`config.mk`:
```
export PLATFORM = ihp-sg13g2
export DESIGN_NAME = program_sequencer
export DESIGN_NICKNAME = d
export VERILOG_FILES = /design/src/rtl/program_sequencer.sv
export SDC_FILE = /design/constraint.sdc
export NUM_CORES = 1
export LEC_CHECK = 0
export ABC_CLOCK_PERIOD_IN_PS = 1540
export BUFFER_PORTS_ARGS = -buffer_cell sg13g2_buf_2
export CAP_MARGIN = 20
export CORE_MARGIN = 25
export CORE_UTILIZATION = 29
export CTS_CLUSTER_DIAMETER = 150
export DETAILED_ROUTE_END_ITERATION = 16
export REMOVE_ABC_BUFFERS = 1
export SYNTH_ARGS = -nofsm -noshare
export SYNTH_HDL_FRONTEND = slang
export SYNTH_SLANG_ARGS = --single-unit
```
`constraint.sdc`:
```
create_clock -name clk -period 1.54 [get_ports clk]
set_clock_uncertainty 0.2 [all_clocks]
set_input_delay 0 -clock clk [delete_from_list [all_inputs] [get_ports clk]]
set_output_delay 0 -clock clk [all_outputs]
set_load 0.01 [all_outputs]
```
`src/rtl/program_sequencer.sv`:
```
// program_sequencer: steps a 3-bit instruction address and per-instruction write strobes for the datapath
//   clk, rst            : system clock, synchronous active-high reset
//   start, run_mode     : begin a run from address 0; 1 = free-run, 0 = single-step
//   step_btn, halt      : raw bouncy step button; abort run back to IDLE
//   instruction_A       : instruction memory address
//   RegWrite, MemWrite  : write strobes, high only in EXEC per the masks
//   busy, done, retired : FETCH/EXEC/WAIT, DONE, EXEC cycles since last start
module program_sequencer #(
    parameter int ADDR_W = 3,
    parameter int LAST_ADDR = 7,
    parameter logic [2**ADDR_W-1:0] REG_WRITE_MASK = 8'b0000_1111,
    parameter logic [2**ADDR_W-1:0] MEM_WRITE_MASK = 8'b0011_0000,
    parameter int DEBOUNCE_CYCLES = 4
) (
    input  logic              clk,
    input  logic              rst,
    input  logic              start,
    input  logic              run_mode,
    input  logic              step_btn,
    input  logic              halt,
    output logic [ADDR_W-1:0] instruction_A,
    output logic              RegWrite,
    output logic              MemWrite,
    output logic              busy,
    output logic              done,
    output logic [ADDR_W:0]   retired
);
    localparam int CW = $clog2(DEBOUNCE_CYCLES + 1);
    localparam logic [ADDR_W-1:0] LAST = ADDR_W'(LAST_ADDR);
    typedef enum logic [2:0] {IDLE, FETCH, EXEC, WAIT, DONE} state_t;
    state_t state, state_n;
    logic [ADDR_W-1:0] addr_n, addr_inc;
    logic [1:0] sync;
    logic [CW-1:0] cnt;
    logic level, settle, step_pulse, running;
    // settle marks the DEBOUNCE_CYCLES-th consecutive sample disagreeing with the debounced level
    assign settle = (sync[1] != level) && (cnt == CW'(DEBOUNCE_CYCLES - 1));
    assign addr_inc = (instruction_A < LAST) ? instruction_A + 1'b1 : instruction_A;
    assign running = (state == FETCH) || (state == EXEC) || (state == WAIT);
    always_ff @(posedge clk) begin
        if (rst) begin
            sync       <= '0;
            cnt        <= '0;
            level      <= 1'b0;
            step_pulse <= 1'b0;
        end else begin
            sync       <= {sync[0], step_btn};
            cnt        <= (sync[1] != level && !settle) ? cnt + 1'b1 : '0;
            level      <= settle ? sync[1] : level;
            step_pulse <= settle && sync[1];
        end
    end
    always_comb begin
        state_n = state;
        addr_n  = instruction_A;
        case (state)
            IDLE, DONE: if (start) begin
                state_n = FETCH;
                addr_n  = '0;
            end
            FETCH: state_n = EXEC;
            EXEC: if (instruction_A == LAST) state_n = DONE;
                  else if (run_mode) begin
                      state_n = FETCH;
                      addr_n  = addr_inc;
                  end else state_n = WAIT;
            WAIT: if (step_pulse || run_mode) begin
                state_n = FETCH;
                addr_n  = addr_inc;
            end
            default: state_n = IDLE;
        endcase
        // halt overrides any advance; an EXEC in progress still retires below
        if (halt && running) begin
            state_n = IDLE;
            addr_n  = '0;
        end
    end
    // outputs are registered from the next state so they stay Moore on the registered state
    always_ff @(posedge clk) begin
        if (rst) begin
            state         <= IDLE;
            instruction_A <= '0;
            RegWrite      <= 1'b0;
            MemWrite      <= 1'b0;
            busy          <= 1'b0;
            done          <= 1'b0;
            retired       <= '0;
        end else begin
            state         <= state_n;
            instruction_A <= addr_n;
            RegWrite      <= (state_n == EXEC) && REG_WRITE_MASK[addr_n];
            MemWrite      <= (state_n == EXEC) && MEM_WRITE_MASK[addr_n];
            busy          <= state_n inside {FETCH, EXEC, WAIT};
            done          <= state_n == DONE;
            if ((state == IDLE || state == DONE) && start) retired <= '0;
            else if (state == EXEC) retired <= retired + 1'b1;
        end
    end
endmodule

```
`ihp-sg13g2_excerpts/config.mk`:
```
# Excerpt of ihp-sg13g2/config.mk
# A value set with ?= is a default, which the design's own settings replace.
export DONT_USE_CELLS += \
sg13g2_lgcp_1 \
sg13g2_sighold \
sg13g2_slgcp_1 \
sg13g2_dfrbp_2
export IO_PLACER_V ?= Metal2
export IO_PLACER_H ?= Metal3
export CORE_MARGIN ?= 17.5
export PLACE_DENSITY ?= 0.65
export MIN_ROUTING_LAYER    ?= Metal2
export MAX_ROUTING_LAYER    ?= Metal5
```
`ihp-sg13g2_excerpts/tech.lef`:
```
# Excerpt of ihp-sg13g2/lef/sg13g2_tech.lef
LAYER Metal1
  TYPE ROUTING ;
  DIRECTION HORIZONTAL ;
  PITCH 0.42 ;
  WIDTH 0.16 ;
END Metal1
LAYER Metal2
  TYPE ROUTING ;
  DIRECTION VERTICAL ;
  PITCH 0.48 ;
  WIDTH 0.20 ;
END Metal2
LAYER Metal3
  TYPE ROUTING ;
  DIRECTION HORIZONTAL ;
  PITCH 0.42 ;
  WIDTH 0.20 ;
END Metal3
LAYER Metal4
  TYPE ROUTING ;
  DIRECTION VERTICAL ;
  PITCH 0.48 ;
  WIDTH 0.20 ;
END Metal4
LAYER Metal5
  TYPE ROUTING ;
  DIRECTION HORIZONTAL ;
  PITCH 0.42 ;
  WIDTH 0.20 ;
END Metal5
# Excerpt of ihp-sg13g2/lef/sg13g2_stdcell.lef
SITE CoreSite
  CLASS CORE ;
  SIZE 0.48 BY 3.78 ;
END CoreSite
```
`ihp-sg13g2_excerpts/setRC.tcl`:
```
# Excerpt of ihp-sg13g2/setRC.tcl
# Resistance in kohm and capacitance in pF, per um of wire. Final timing uses extracted values instead.
set_layer_rc -layer Metal2 -resistance 2.53519E-03 -capacitance 1.69121E-04
set_layer_rc -layer Metal3 -resistance 1.54329E-03 -capacitance 1.82832E-04
set_layer_rc -layer Metal4 -resistance 6.31424E-04 -capacitance 1.66454E-04
set_layer_rc -layer Metal5 -resistance 6.84051E-04 -capacitance 8.57431E-05
set_wire_rc -signal -resistance 2.07259E-03 -capacitance 1.73072E-04
set_wire_rc -clock -resistance 2.48603E-03 -capacitance 1.44812E-04
```
`ihp-sg13g2_excerpts/cells.lib`:
```
/* Parts of the Liberty data used for synthesis and timing (excerpt, values as in the source).
   Cells: for some kinds of gate, the type with the most instances after synthesis of run 1. It also
   covers part of the worst setup path after layout of run 1. Some of that path's arcs have their
   delay table, with only the index points near the path's slews and loads. The other tables are
   samples, cut to their first index points. Other cells, attributes and tables are omitted. */
/* ihp-sg13g2/lib/sg13g2_stdcell_typ_1p20V_25C.lib */
library (sg13g2_stdcell_typ_1p20V_25C) {
  delay_model : table_lookup;
  capacitive_load_unit (1,pf);
  leakage_power_unit : "1pW";
  time_unit : "1ns";
  voltage_unit : "1V";
  nom_temperature : 25;
  nom_voltage : 1.2;
  operating_conditions (sg13g2_stdcell_typ_1p20V_25C) {
    process : 1;
    temperature : 25;
    voltage : 1.2;
  }
  power_lut_template (POWER_7x7ds1) {
    variable_1 : input_transition_time;
    variable_2 : total_output_net_capacitance;
  }
  lu_table_template (TIMING_DELAY_7x7ds1) {
    variable_1 : input_net_transition;
    variable_2 : total_output_net_capacitance;
  }
  power_lut_template (passive_POWER_7x1ds1) {
    variable_1 : input_transition_time;
  }
  cell (sg13g2_a21oi_1) {
    area : 9.072;
    cell_leakage_power : 114.477;
    pin (Y) {
      direction : "output";
      function : "!((A1*A2)+B1)";
      max_capacitance : 0.3;
      internal_power () {
        related_pin : "B1";
        rise_power (POWER_7x7ds1) {
          index_1 ("0.0186, 0.0966, 0.174");
          index_2 ("0.001, 0.0234");
          values ( \
            "0.00220478, 0.00264468", \
            "0.00214634, 0.00240001", \
            "0.00229774, 0.00232475" \
          );
        }
      }
    }
    pin (A1) {
      direction : "input";
      capacitance : 0.00301392;
    }
    pin (A2) {
      direction : "input";
      capacitance : 0.00304949;
    }
    pin (B1) {
      direction : "input";
      capacitance : 0.00287829;
    }
  }
  cell (sg13g2_dfrbpq_1) {
    area : 48.9888;
    cell_leakage_power : 510.516;
    pin (Q) {
      direction : "output";
      function : "IQ";
      max_capacitance : 0.3;
      timing () {
        related_pin : "CLK";
        timing_sense : non_unate;
        timing_type : rising_edge;
        cell_rise (TIMING_DELAY_7x7ds1) {
          index_1 ("0.0186, 0.0966");
          index_2 ("0.001, 0.0234, 0.039");
          values ( \
            "0.156312, 0.221556, 0.264872", \
            "0.193883, 0.259702, 0.303134" \
          );
        }
      }
    }
    pin (CLK) {
      direction : "input";
      capacitance : 0.00276968;
      internal_power () {
        rise_power (passive_POWER_7x1ds1) {
          index_1 ("0.0186, 0.0966");
          values ( \
            "0.0110468, 0.0106605" \
          );
        }
      }
    }
    pin (D) {
      direction : "input";
      capacitance : 0.00141962;
    }
    pin (RESET_B) {
      direction : "input";
      capacitance : 0.00508666;
    }
    ff (IQ,IQN) {
      clear : "RESET_B'";
      clocked_on : "CLK";
      next_state : "D";
    }
  }
  cell (sg13g2_dlygate4sd3_1) {
    area : 16.3296;
    pin (X) {
      direction : "output";
      function : "A";
      max_capacitance : 0.3;
      timing () {
        related_pin : "A";
        timing_sense : positive_unate;
        timing_type : combinational;
        cell_fall (TIMING_DELAY_7x7ds1) {
          index_1 ("0.0186, 0.0966");
          index_2 ("0.001, 0.0234");
          values ( \
            "0.35893, 0.437052", \
            "0.402075, 0.480173" \
          );
        }
      }
    }
    pin (A) {
      direction : "input";
      capacitance : 0.00150175;
    }
  }
  cell (sg13g2_nand3_1) {
    area : 9.072;
    pin (Y) {
      direction : "output";
      function : "!(A*B*C)";
      max_capacitance : 0.3;
      timing () {
        related_pin : "B";
        timing_sense : negative_unate;
        timing_type : combinational;
        cell_fall (TIMING_DELAY_7x7ds1) {
          index_1 ("0.0966, 0.174");
          index_2 ("0.001, 0.0234, 0.039");
          values ( \
            "0.0793009, 0.223065, 0.316535", \
            "0.0964369, 0.254611, 0.349713" \
          );
        }
      }
    }
    pin (A) {
      direction : "input";
      capacitance : 0.00287977;
    }
    pin (B) {
      direction : "input";
      capacitance : 0.00300949;
    }
    pin (C) {
      direction : "input";
      capacitance : 0.00297917;
    }
  }
  cell (sg13g2_nor2_1) {
    area : 7.2576;
    pin (Y) {
      direction : "output";
      function : "!(A+B)";
      max_capacitance : 0.3;
      timing () {
        related_pin : "B";
        timing_sense : negative_unate;
        timing_type : combinational;
        cell_fall (TIMING_DELAY_7x7ds1) {
          index_1 ("0.0966, 0.174");
          index_2 ("0.001, 0.0234");
          values ( \
            "0.0431965, 0.119781", \
            "0.0545436, 0.154157" \
          );
        }
      }
    }
    pin (A) {
      direction : "input";
      capacitance : 0.00304068;
    }
    pin (B) {
      direction : "input";
      capacitance : 0.00291906;
    }
  }
  cell (sg13g2_nor3_1) {
    area : 9.072;
    cell_leakage_power : 95.0841;
    pin (Y) {
      direction : "output";
      function : "!(A+B+C)";
      max_capacitance : 0.3;
      timing () {
        related_pin : "C";
        timing_sense : negative_unate;
        timing_type : combinational;
        cell_rise (TIMING_DELAY_7x7ds1) {
          index_1 ("0.0186, 0.0966, 0.174");
          index_2 ("0.001, 0.0234");
          values ( \
            "0.05497, 0.255903", \
            "0.079928, 0.28532", \
            "0.0963977, 0.315647" \
          );
        }
      }
    }
    pin (A) {
      direction : "input";
      capacitance : 0.00301098;
    }
    pin (B) {
      direction : "input";
      capacitance : 0.00302226;
    }
    pin (C) {
      direction : "input";
      capacitance : 0.00289876;
    }
  }
  cell (sg13g2_xnor2_1) {
    area : 14.5152;
    cell_leakage_power : 194.767;
    pin (Y) {
      direction : "output";
      function : "!(A^B)";
      max_capacitance : 0.3;
    }
    pin (A) {
      direction : "input";
      capacitance : 0.00562179;
    }
    pin (B) {
      direction : "input";
      capacitance : 0.00508831;
    }
  }
}
```
; ---- Yosys cells after proc, flatten, opt, wreduce, memory -nomap -nowiden
; Memory sizes are Yosys's and may differ from the RTL's.
; Cells that the tools add are included.
[classes]
add_sub_neg = 3
magnitude_cmp = 2
n_eq_ne = 11
n_mux = 15
bitwise_logic = 1
n_reduce_logical = 17
[op_table]
columns = operator, count
row1 = 2-to-1 mux 3 bit, 10
row2 = == test 3 x 2 -> 1 bit (second input constant), 5
row3 = one-hot mux 3 bit (4 select lines), 1
row4 = == test 3 bit (second input constant), 3
row5 = one-hot mux 3 bit (3 select lines), 1
row6 = logical AND 1 bit, 7
row7 = adder 3 x 1 -> 3 bit (second input constant), 2
row8 = == test 3 x 1 -> 1 bit (second input constant), 2
row9 = OR reduction 2 bit, 3
row10 = adder 4 x 1 -> 4 bit (second input constant), 1
row11 = logical OR 1 bit, 4
row12 = < comparator 3 x 4 -> 1 bit (second input constant), 1
row13 = zero test 3 bit, 1
row14 = < comparator 3 bit (second input constant), 1
row15 = nonzero test 3 bit, 1
row16 = 2-to-1 mux 1 bit, 2
row17 = 2-to-1 mux 2 bit, 1
row18 = zero test 1 bit, 1
row19 = != test 1 bit, 1
row20 = NOT 1 bit, 1
[totals]
reg_bits = 21
rom_bits = 16
in_bits = 6
out_inout_bits = 11
word_cells = 62
n_memories = 2
[memory_table]
columns = name, depth, width, read_ports, rd_clocked_by_memory_dff, write_ports, line_no
row1 = (name not given), 8, 1, 1, 0, 0, 93  ; MemWrite <= (state_n == EXEC) && MEM_WRITE_MASK[addr_n];
row2 = (name not given), 8, 1, 1, 0, 0, 92  ; RegWrite <= (state_n == EXEC) && REG_WRITE_MASK[addr_n];

; ---- Longest topological paths before layout
; Gate-level depths: netlist of run 1.
[depth]
ltp_word = 9
mapped_depth = 5
depth_no_buf = 4

; ---- Worst setup path after synthesis of run 1
; OpenSTA, ideal clock, no wires.
[synth_timing]
path_kind = register to register
startpoint = register done (netlist name)
endpoint = register RegWrite
setup_ps = 120
arrival_time_ps = 775
required_time_ps = 1220
path_slack_ps = 445
stages_incl_launch_ff = 5
n_path_buf = 0
period_less_slack_ps = 1095
path_cell_list = dfrbpq_1 nand2b_2 or4_1 a21oi_2 and4_1
[synth_rtl]
columns = element, line_no
row1 = "end signal, assigned", 92
row2 = "end, declared", 22  ; output logic RegWrite,

; ---- Worst setup path in the final report of run 1
[layout_timing]
startpoint = register instruction_A[1]
endpoint = register done
[layout_between]
elab_chain_cells = 5
[layout_lines]
columns = element, line_no
row1 = "start, declared", 21  ; output logic [ADDR_W-1:0] instruction_A,
row2 = "start signal, assigned", 91  ; instruction_A <= addr_n;
row3 = == test 3 bit, 62  ; EXEC: if (instruction_A == LAST) state_n = DONE;
row4 = 2-to-1 mux 3 bit, 62
row5 = one-hot mux 3 bit (4 select lines), 56  ; case (state)
row6 = 2-to-1 mux 3 bit, 74  ; if (halt && running) begin
row7 = == test 3 bit, 95  ; done <= state_n == DONE;
row8 = "end signal, assigned", 87  ; done <= 1'b0;
row9 = "end signal, assigned", 95
row10 = "end, declared", 25  ; output logic done,
; No other way between the ends.
; A chain may end at the register's enable or synchronous reset.

; ---- The excerpt's cells in the synthesized netlist of run 1
[synth_cell_usage]
columns = lib_cell, count, area_um2
row1 = dfrbpq_1, 20, 979.8
row2 = a21oi_1, 8, 72.6
row3 = nor3_1, 8, 72.6
row4 = xnor2_1, 5, 72.6
row5 = nand3_1, 3, 27.2
row6 = nor2_1, 3, 21.8
row7 = types not in the excerpt (20), 46, 457.2
row8 = all cells, 93, 1703.7

; ---- Worst setup path after layout of run 1, arc by arc
; With extracted wires. A load is pins plus wire; the timer also models wire resistance, so a delay can differ from the table's value at that load.
[layout_launch]
path_kind = register to register
launch_clock_arrival_ns = 0.1841
[layout_arcs]
columns = lib_cell, arc, edges, input_wire_delay_ns, in_slew_ns, load_pF, arc_delay_ns, out_arrival_ns
row1 = dfrbpq_1, CLK to Q, rise to rise, 0.0000, 0.0388, 0.0266, 0.2401, 0.4243
row2 = nand3_1, B to Y, rise to fall, 0.0004, 0.1138, 0.0140, 0.1683, 0.5930
row3 = nor3_1, C to Y, fall to rise, 0.0002, 0.1410, 0.0042, 0.1201, 0.7133
row4 = nor2_1, B to Y, rise to fall, 0.0000, 0.1077, 0.0018, 0.0477, 0.7611
row5 = dlygate4sd3_1, A to X, fall to fall, 0.0000, 0.0334, 0.0039, 0.3773, 1.1384
row6 = nor3_1, C to Y, fall to rise, 0.0000, 0.0394, 0.0027, 0.0774, 1.2158
[layout_capture]
arrival_time_ns = 1.2158
required_time_ns = 1.3936
path_slack_ns = 0.1778

==> flow_summary_export.csv, run 1 <==
group,metric,value,unit
worst_setup_path,r2r_cells,5,
grt,grt_util_all_layers,2.73,%
yosys,synth_compound_area_share,8.41,%
worst_setup_path,crit_type,"reg2reg",
worst_setup_path,crit_path_start,"instruction_A[1]",
worst_setup_path,cpMostUsedCell,"nor3_1",
sta,hold_viol_final,0,
clock_tree,cts_max_path_buffers,2,
grt,grt_antenna_before_repair,0,
detailed_routing,drt-vias-per-instance,5.37,
clock_tree,tritoncts,"done",
worst_setup_path,crit_buf_inv,1,
detailed_routing,final_antenna_net_count,0,
finish,antenna_cells,0,
sta,fin_setup_tns,0,ns
worst_setup_path,path_max_fanout,7,
yosys,yosysWarnings,1,
detailed_routing,drtIter0Drc,21,
sta,finalCriticalPeriod,1.36,ns
finish,multi_input_area,680,um2
yosys,synth.area.mux_share,2.13,%
worst_setup_path,start_kind,"register",
floorplanning,die_h,127,um
worst_setup_path,endpoint,"done",
detailed_routing,drt_pass1_iterations,4,
worst_setup_path,reg2reg_from,"instruction_A[1]",
sta,relSlewSlack,87.6,%
finish,areaGrowthSynthToFinish,28.4,%
yosys,netlist_area,1700,um2
yosys,synthDistinctLibCells,26,
yosys,synth_seq_cells,20,
worst_setup_path,crit_family,"simple AND/OR/NAND/NOR gates",
yosys,synth_area_per_cell,18.3,um2
place,gp_congestion,0.502,
worst_setup_path,reg2reg_slack,0.18,ns
grt,grt_max_degree,9,
sta,drv_fanout,0,
clock_tree,clkTransAtPathRegs,0.04,ns
clock_tree,htreeDepth,2,
power,total_power,1030,uW
yosys,synthSimpleGateAreaFrac,25.1,%
power,p_per_area,472,nW/um2
finish,regArea,980,um2
clock_tree,cts_sinks,20,
clock_tree,root_buffer,"buf_4",
floorplanning,start_util,31.3,%
detailed_routing,drcViolationCount,0,
power,ir_worst_vdd,0.00345,V
worst_setup_path,path_depth,5,
place,post-dp-hpwl,2330,um
floorplanning,core_area,5450,um2
worst_setup_path,crit_chain,"nand3_1 > nor3_1 > nor2_1 > dlygate4sd3_1 > nor3_1",
detailed_routing,wire_per_inst,21.3,um
floorplanning,die_w,127,um
sta,slew_violations,0,
sta,rsz0062_at_grt,"false",
worst_hold_path,hold_class,"reg2reg",
worst_setup_path,worstPathRequired,1.39,ns
clock_tree,cts-buffers-inserted,5,
grt,grt_pass1_wl,4690,um
sta,worstMarginPinSlew,0.312,ns
yosys,yosys-top-cells-area,"dfrbpq_1 58%, a21oi_1 4.3%, nor3_1 4.3%",
detailed_routing,num_vias,757,
worst_setup_path,worstReg2RegEnd,"done",
finish,fin_nets,149,
yosys,synth_comb_area_leader,"simple AND/OR/NAND/NOR gates",
sta,max_freq,734,MHz
detailed_routing,wl,3000,um
floorplanning,rows,19,
yosys,synth_cells,93,
finish,fill_cells,354,
worst_setup_path,cp_slowest_stage_delay,0.38,ns
sta,post-route-period-util,88.5,%
place,portBuffers,16,
yosys,yosys.area.top_type_share,57.5,%
job,maxCapViolCount,0,
yosys,synth_top_cell_by_area,"dfrbpq_1",
grt,grt_pass1_vias,766,
worst_setup_path,critical_path.slowest_cell,"dlygate4sd3_1",
floorplanning,tap_cells,0,
outcome,status,"finished, final reports clean",
power,p_leak,0.211,uW
clock_tree,clock_latency,0.18,ns
floorplanning,fp.dieArea,16000,um2
worst_setup_path,cp.arrival,1.22,ns
yosys,seq_area_frac_synth,57.5,%
floorplanning,ios,17,
finish,drive_above_1_share,18.4,%
yosys,synth-xor-area-share,4.26,%
grt,overflow,0,
worst_hold_path,hp-start,"sync[0]",
sta,setup_violations,0,
worst_setup_path,endpoint_kind,"register",
==> power by group <==
| group | total, uW | switching (uW) | internal, uW |
|---|---|---|---|
| logic | 73.0 | 39.8 | 33.2 |
| registers | 730 | 9.09 | 721 |
| clock network | 228 | 109 | 119 |
==> cell usage after synthesis <==
library cell,instances
dfrbpq_1,20
a21oi_1,8
nor3_1,8
nor2b_1,7
inv_1,5
o21ai_1,5
xnor2_1,5
and2_1,4
nand2_1,4
nand2b_1,4
nand3_1,3
nor2_1,3
and4_1,2
mux2_1,2
nand4_1,2
a21oi_2,1
a22oi_1,1
and3_1,1
buf_2,1
nand2b_2,1
nor2_2,1
nor3_2,1
nor4_1,1
or2_2,1
or4_1,1
tiehi,1
==> state kept, by name, indices dropped and copies added, names as in the netlist <==
register	flops
cnt	3
sync	2
done	1
state	2
RegWrite	1
step_pulse	1
MemWrite	1
retired	4
instruction_A	3
busy	1
level	1
==> placed cells by master, fill, tap and decap left out, types with 7 or more instances in the layout <==
| cell type | Yosys | layout |
|---|---|---|
| dfrbpq_1 | 20 | 20 |
| tiehi | 1 | 20 |
| buf_2 | 1 | 16 |
| a21oi_1 | 8 | 8 |
| nor3_1 | 8 | 8 |
| dlygate4sd3_1 | 0 | 8 |
| nor2b_1 | 7 | 7 |
==> how the worst min path moves through the flow <==
stage | end | depth (start not counted)
2_1_floorplan | level | 1
3_3_place_gp | sync[0] | 2
3_5_place_dp | sync[0] | 2
4_1_cts | sync[1] | 1
5_1_grt | sync[1] | 1
6_report | sync[1] | 1
==> final cells by class <==
| type | instances | share of cell area [%] |
|---|---|---|
| Sequential cell | 20 | 44.8 |
| Inverter | 5 | 1.24 |
| Tie cell | 20 | 6.63 |
| Multi-Input combinational cell | 66 | 31.1 |
| Timing Repair Buffer | 25 | 12.9 |
| Clock buffer | 5 | 3.32 |
==> kinds of logic (layout without fill, tap and decap cells) <==
logic type | Yosys count | count (layout)
AO/OA/AOI/OAI | 15 | 15
XOR/XNOR | 5 | 5
buffers and inverters | 6 | 35
flip-flops | 20 | 20
multiplexers | 2 | 2
other | 1 | 20
AND/OR/NAND/NOR | 44 | 44
==> stage by stage <==
step                      cell area [um2]  std cells  util (%)  setup slack (ns)  hold WS (ns)
after global placement               1980        128      36.4             0.363       -0.0452
after CTS                            2190        141      40.2             0.161        0.0643
after detailed placement             1980        128      36.4             0.342       -0.0453
final                                2190        141      40.2             0.178        0.0625
after global routing                 2190        141      40.2             0.114        0.0754
after floorplan                      1830        111         -             0.445        -0.147
==> metal layers <==
layer   routed length [um]  part of all wire, %  GRT usage, %
Metal5                   0                    0             0
Metal3                1250                   42          4.21
Metal4                  86                  2.9        0.0292
Metal2                1670                   55          7.03
==> repair_timing <==
action,CTS,global route
setup buffers,0,0
hold endpoints to repair,19,0
resized for setup,0,0
hold buffers,8,0
Power figures use the tool's default switching activity.
==> inputs of run 2 (changes only) <==
Settings changed: BUFFER_PORTS_ARGS -buffer_cell sg13g2_buf_2 to not set, DONT_BUFFER_PORTS set to 1.
==> run 2 against run 1 <==
  * Hold slack worse by 0.0022 ns
  * Largest power group unchanged
  * Critical endpoint unchanged
  * Clock power barely moved
  * Maximum frequency down 5.3%
  * Power shrank 1.3%
==> flow_summary_export.csv, run 2 (same netlist as run 1, synthesis figures left out) <==
group,metric,value,unit
worst_setup_path,start_kind,"register",
power,ir_worst_vdd,0.00205,V
clock_tree,clock_latency,0.19,ns
worst_setup_path,endpoint_kind,"register",
detailed_routing,drt-vias-per-instance,5.56,
worst_setup_path,critical_path.slowest_cell,"dlygate4sd3_1",
worst_hold_path,hp-start,"sync[0]",
outcome,status,"finished, final reports clean",
finish,regArea,980,um2
sta,slew_violations,0,
finish,multi_input_area,680,um2
grt,grt_pass1_wl,4400,um
detailed_routing,drtIter0Drc,57,
floorplanning,die_h,127,um
clock_tree,cts_max_path_buffers,2,
detailed_routing,num_vias,684,
floorplanning,core_area,5450,um2
sta,worstMarginPinSlew,0.290,ns
grt,grt_pass1_vias,704,
detailed_routing,drt_pass1_iterations,4,
worst_hold_path,hold_class,"reg2reg",
place,post-dp-hpwl,2230,um
detailed_routing,wl_metal3,1230,um
worst_setup_path,crit_type,"reg2reg",
grt,grt_max_degree,11,
place,dpl.cell_count,111,
finish,largestRegisters,"retired: 4 flops, cnt: 3 flops, instruction_A: 3 flops",
clock_tree,clkTransAtPathRegs,0.04,ns
floorplanning,tap_cells,0,
detailed_routing,wl_metal2,1610,um
clock_tree,cts_sinks,20,
worst_setup_path,r2r_cells,5,
worst_hold_path,min_to,"sync[1]",
detailed_routing,wire_per_inst,23.7,um
finish,drive_above_1_share,8.13,%
worst_hold_path,hold_path_depth,1,
clock_tree,postCtsHoldBufs,6,
clock_tree,postCtsSetupRepairBufs,0,
floorplanning,ios,17,
sta,max_freq,695,MHz
sta,drv_fanout,0,
worst_setup_path,worstPathRequired,1.40,ns
finish,antenna_cells,0,
worst_setup_path,cp.arrival,1.29,ns
detailed_routing,drcViolationCount,0,
sta,rsz0062_at_grt,"false",
clock_tree,tritoncts,"done",
finish,fill_cells,344,
worst_setup_path,worstReg2RegEnd,"done",
worst_setup_path,crit_buf_inv,1,
grt,overflow,0,
floorplanning,die_w,127,um
sta,post-route-period-util,93.4,%
finish,areaGrowthSynthToFinish,18.0,%
worst_setup_path,cpMostUsedCell,"nor3_1",
power,p_leak,0.222,uW
detailed_routing,final_antenna_net_count,0,
sta,relSlewSlack,88.4,%
sta,fin_setup_tns,0,ns
worst_setup_path,cp_slowest_stage_delay,0.38,ns
sta,setup_violations,0,
finish,largest_reg_flops,4,
finish,final_cell_mix,"20 x dfrbpq_1, 20 x tiehi, 8 x a21oi_1, 8 x nor3_1, 7 x nor2b_1",
detailed_routing,wl,2910,um
grt,grt_util_all_layers,2.61,%
worst_setup_path,reg2reg_slack,0.10,ns
worst_setup_path,crit_chain,"nand3_1 > nor3_1 > nor2_1 > dlygate4sd3_1 > nor3_1",
place,portBuffers,0,
finish,regMostFlops,"retired",
power,p_per_area,507,nW/um2
clock_tree,cts-buffers-inserted,5,
worst_setup_path,reg2reg_from,"instruction_A[1]",
job,maxCapViolCount,0,
finish,layout.cells.non_filler,123,
floorplanning,fp.dieArea,16000,um2
worst_setup_path,crit_family,"simple AND/OR/NAND/NOR gates",
worst_setup_path,path_max_fanout,7,
sta,finalCriticalPeriod,1.44,ns
floorplanning,rows,19,
clock_tree,htreeDepth,2,
place,gp_congestion,0.505,
clock_tree,cts.repair.resized,0,
grt,grt_antenna_before_repair,0,
clock_tree,root_buffer,"buf_4",
finish,fin_nets,131,
floorplanning,start_util,31.3,%
sta,hold_viol_final,0,
detailed_routing,routed-wl-metal4,70,um
## run 2: cell count changes in the layout (fill, tap and decap cells not counted)
cell / before / now
buf_2: 16 / 0
dlygate4sd3_1: 8 / 6
## run 2: metrics by stage
step	instance area, um2	utilization [%]	total power, uW	hold WS, ns	setup slack [ns]
2_1_floorplan	1830	-	774	-0.147	0.445
3_3_place_gp	1830	33.6	783	-0.141	0.355
3_5_place_dp	1830	33.6	785	-0.143	0.323
4_1_cts	2000	36.8	1030	0.0586	0.0931
5_1_grt	2010	36.9	1060	0.0717	0.00424
6_report	2010	36.9	1020	0.0603	0.102
## run 2: layout make-up
cell class / count / share of cell area [%]
flip-flops and latches: 20 / 48.7
repair buffers: 7 / 5.23
clock buffers: 5 / 3.61
tie cells: 20 / 7.22
inverters: 5 / 1.35
multi-input cells: 66 / 33.8
## run 2: worst max-delay path by stage
| stage | start | endpoint | cells after the start |
|---|---|---|---|
| after detailed placement | done | RegWrite | 4 |
| after global routing | instruction_A[1] | done | 5 |
| after CTS | instruction_A[1] | done | 5 |
| final | instruction_A[1] | done | 5 |
| after global placement | done | RegWrite | 4 |
| after floorplan | done | RegWrite | 4 |
## run 2: worst register-to-register path, stage by stage, from the launching register on
cell	delay, ns
dfrbpq_1	0.28
nand3_1	0.18
nor3_1	0.12
nor2_1	0.05
dlygate4sd3_1	0.38
nor3_1	0.09
## run 2: report_power, final
part	switching [uW]	internal, uW	total (uW)
Clock	110	119	230
Sequential	11.7	721	733
Combinational	33.3	22.5	55.8
Total	155	863	1020
## run 2: routing by layer
metal	part of all wire [%]	up-vias	track usage, %
Metal1	-	376	-
Metal2	55	299	6.65
Metal3	42	9	4.07
Metal4	2.4	0	0
Metal5	0	-	0
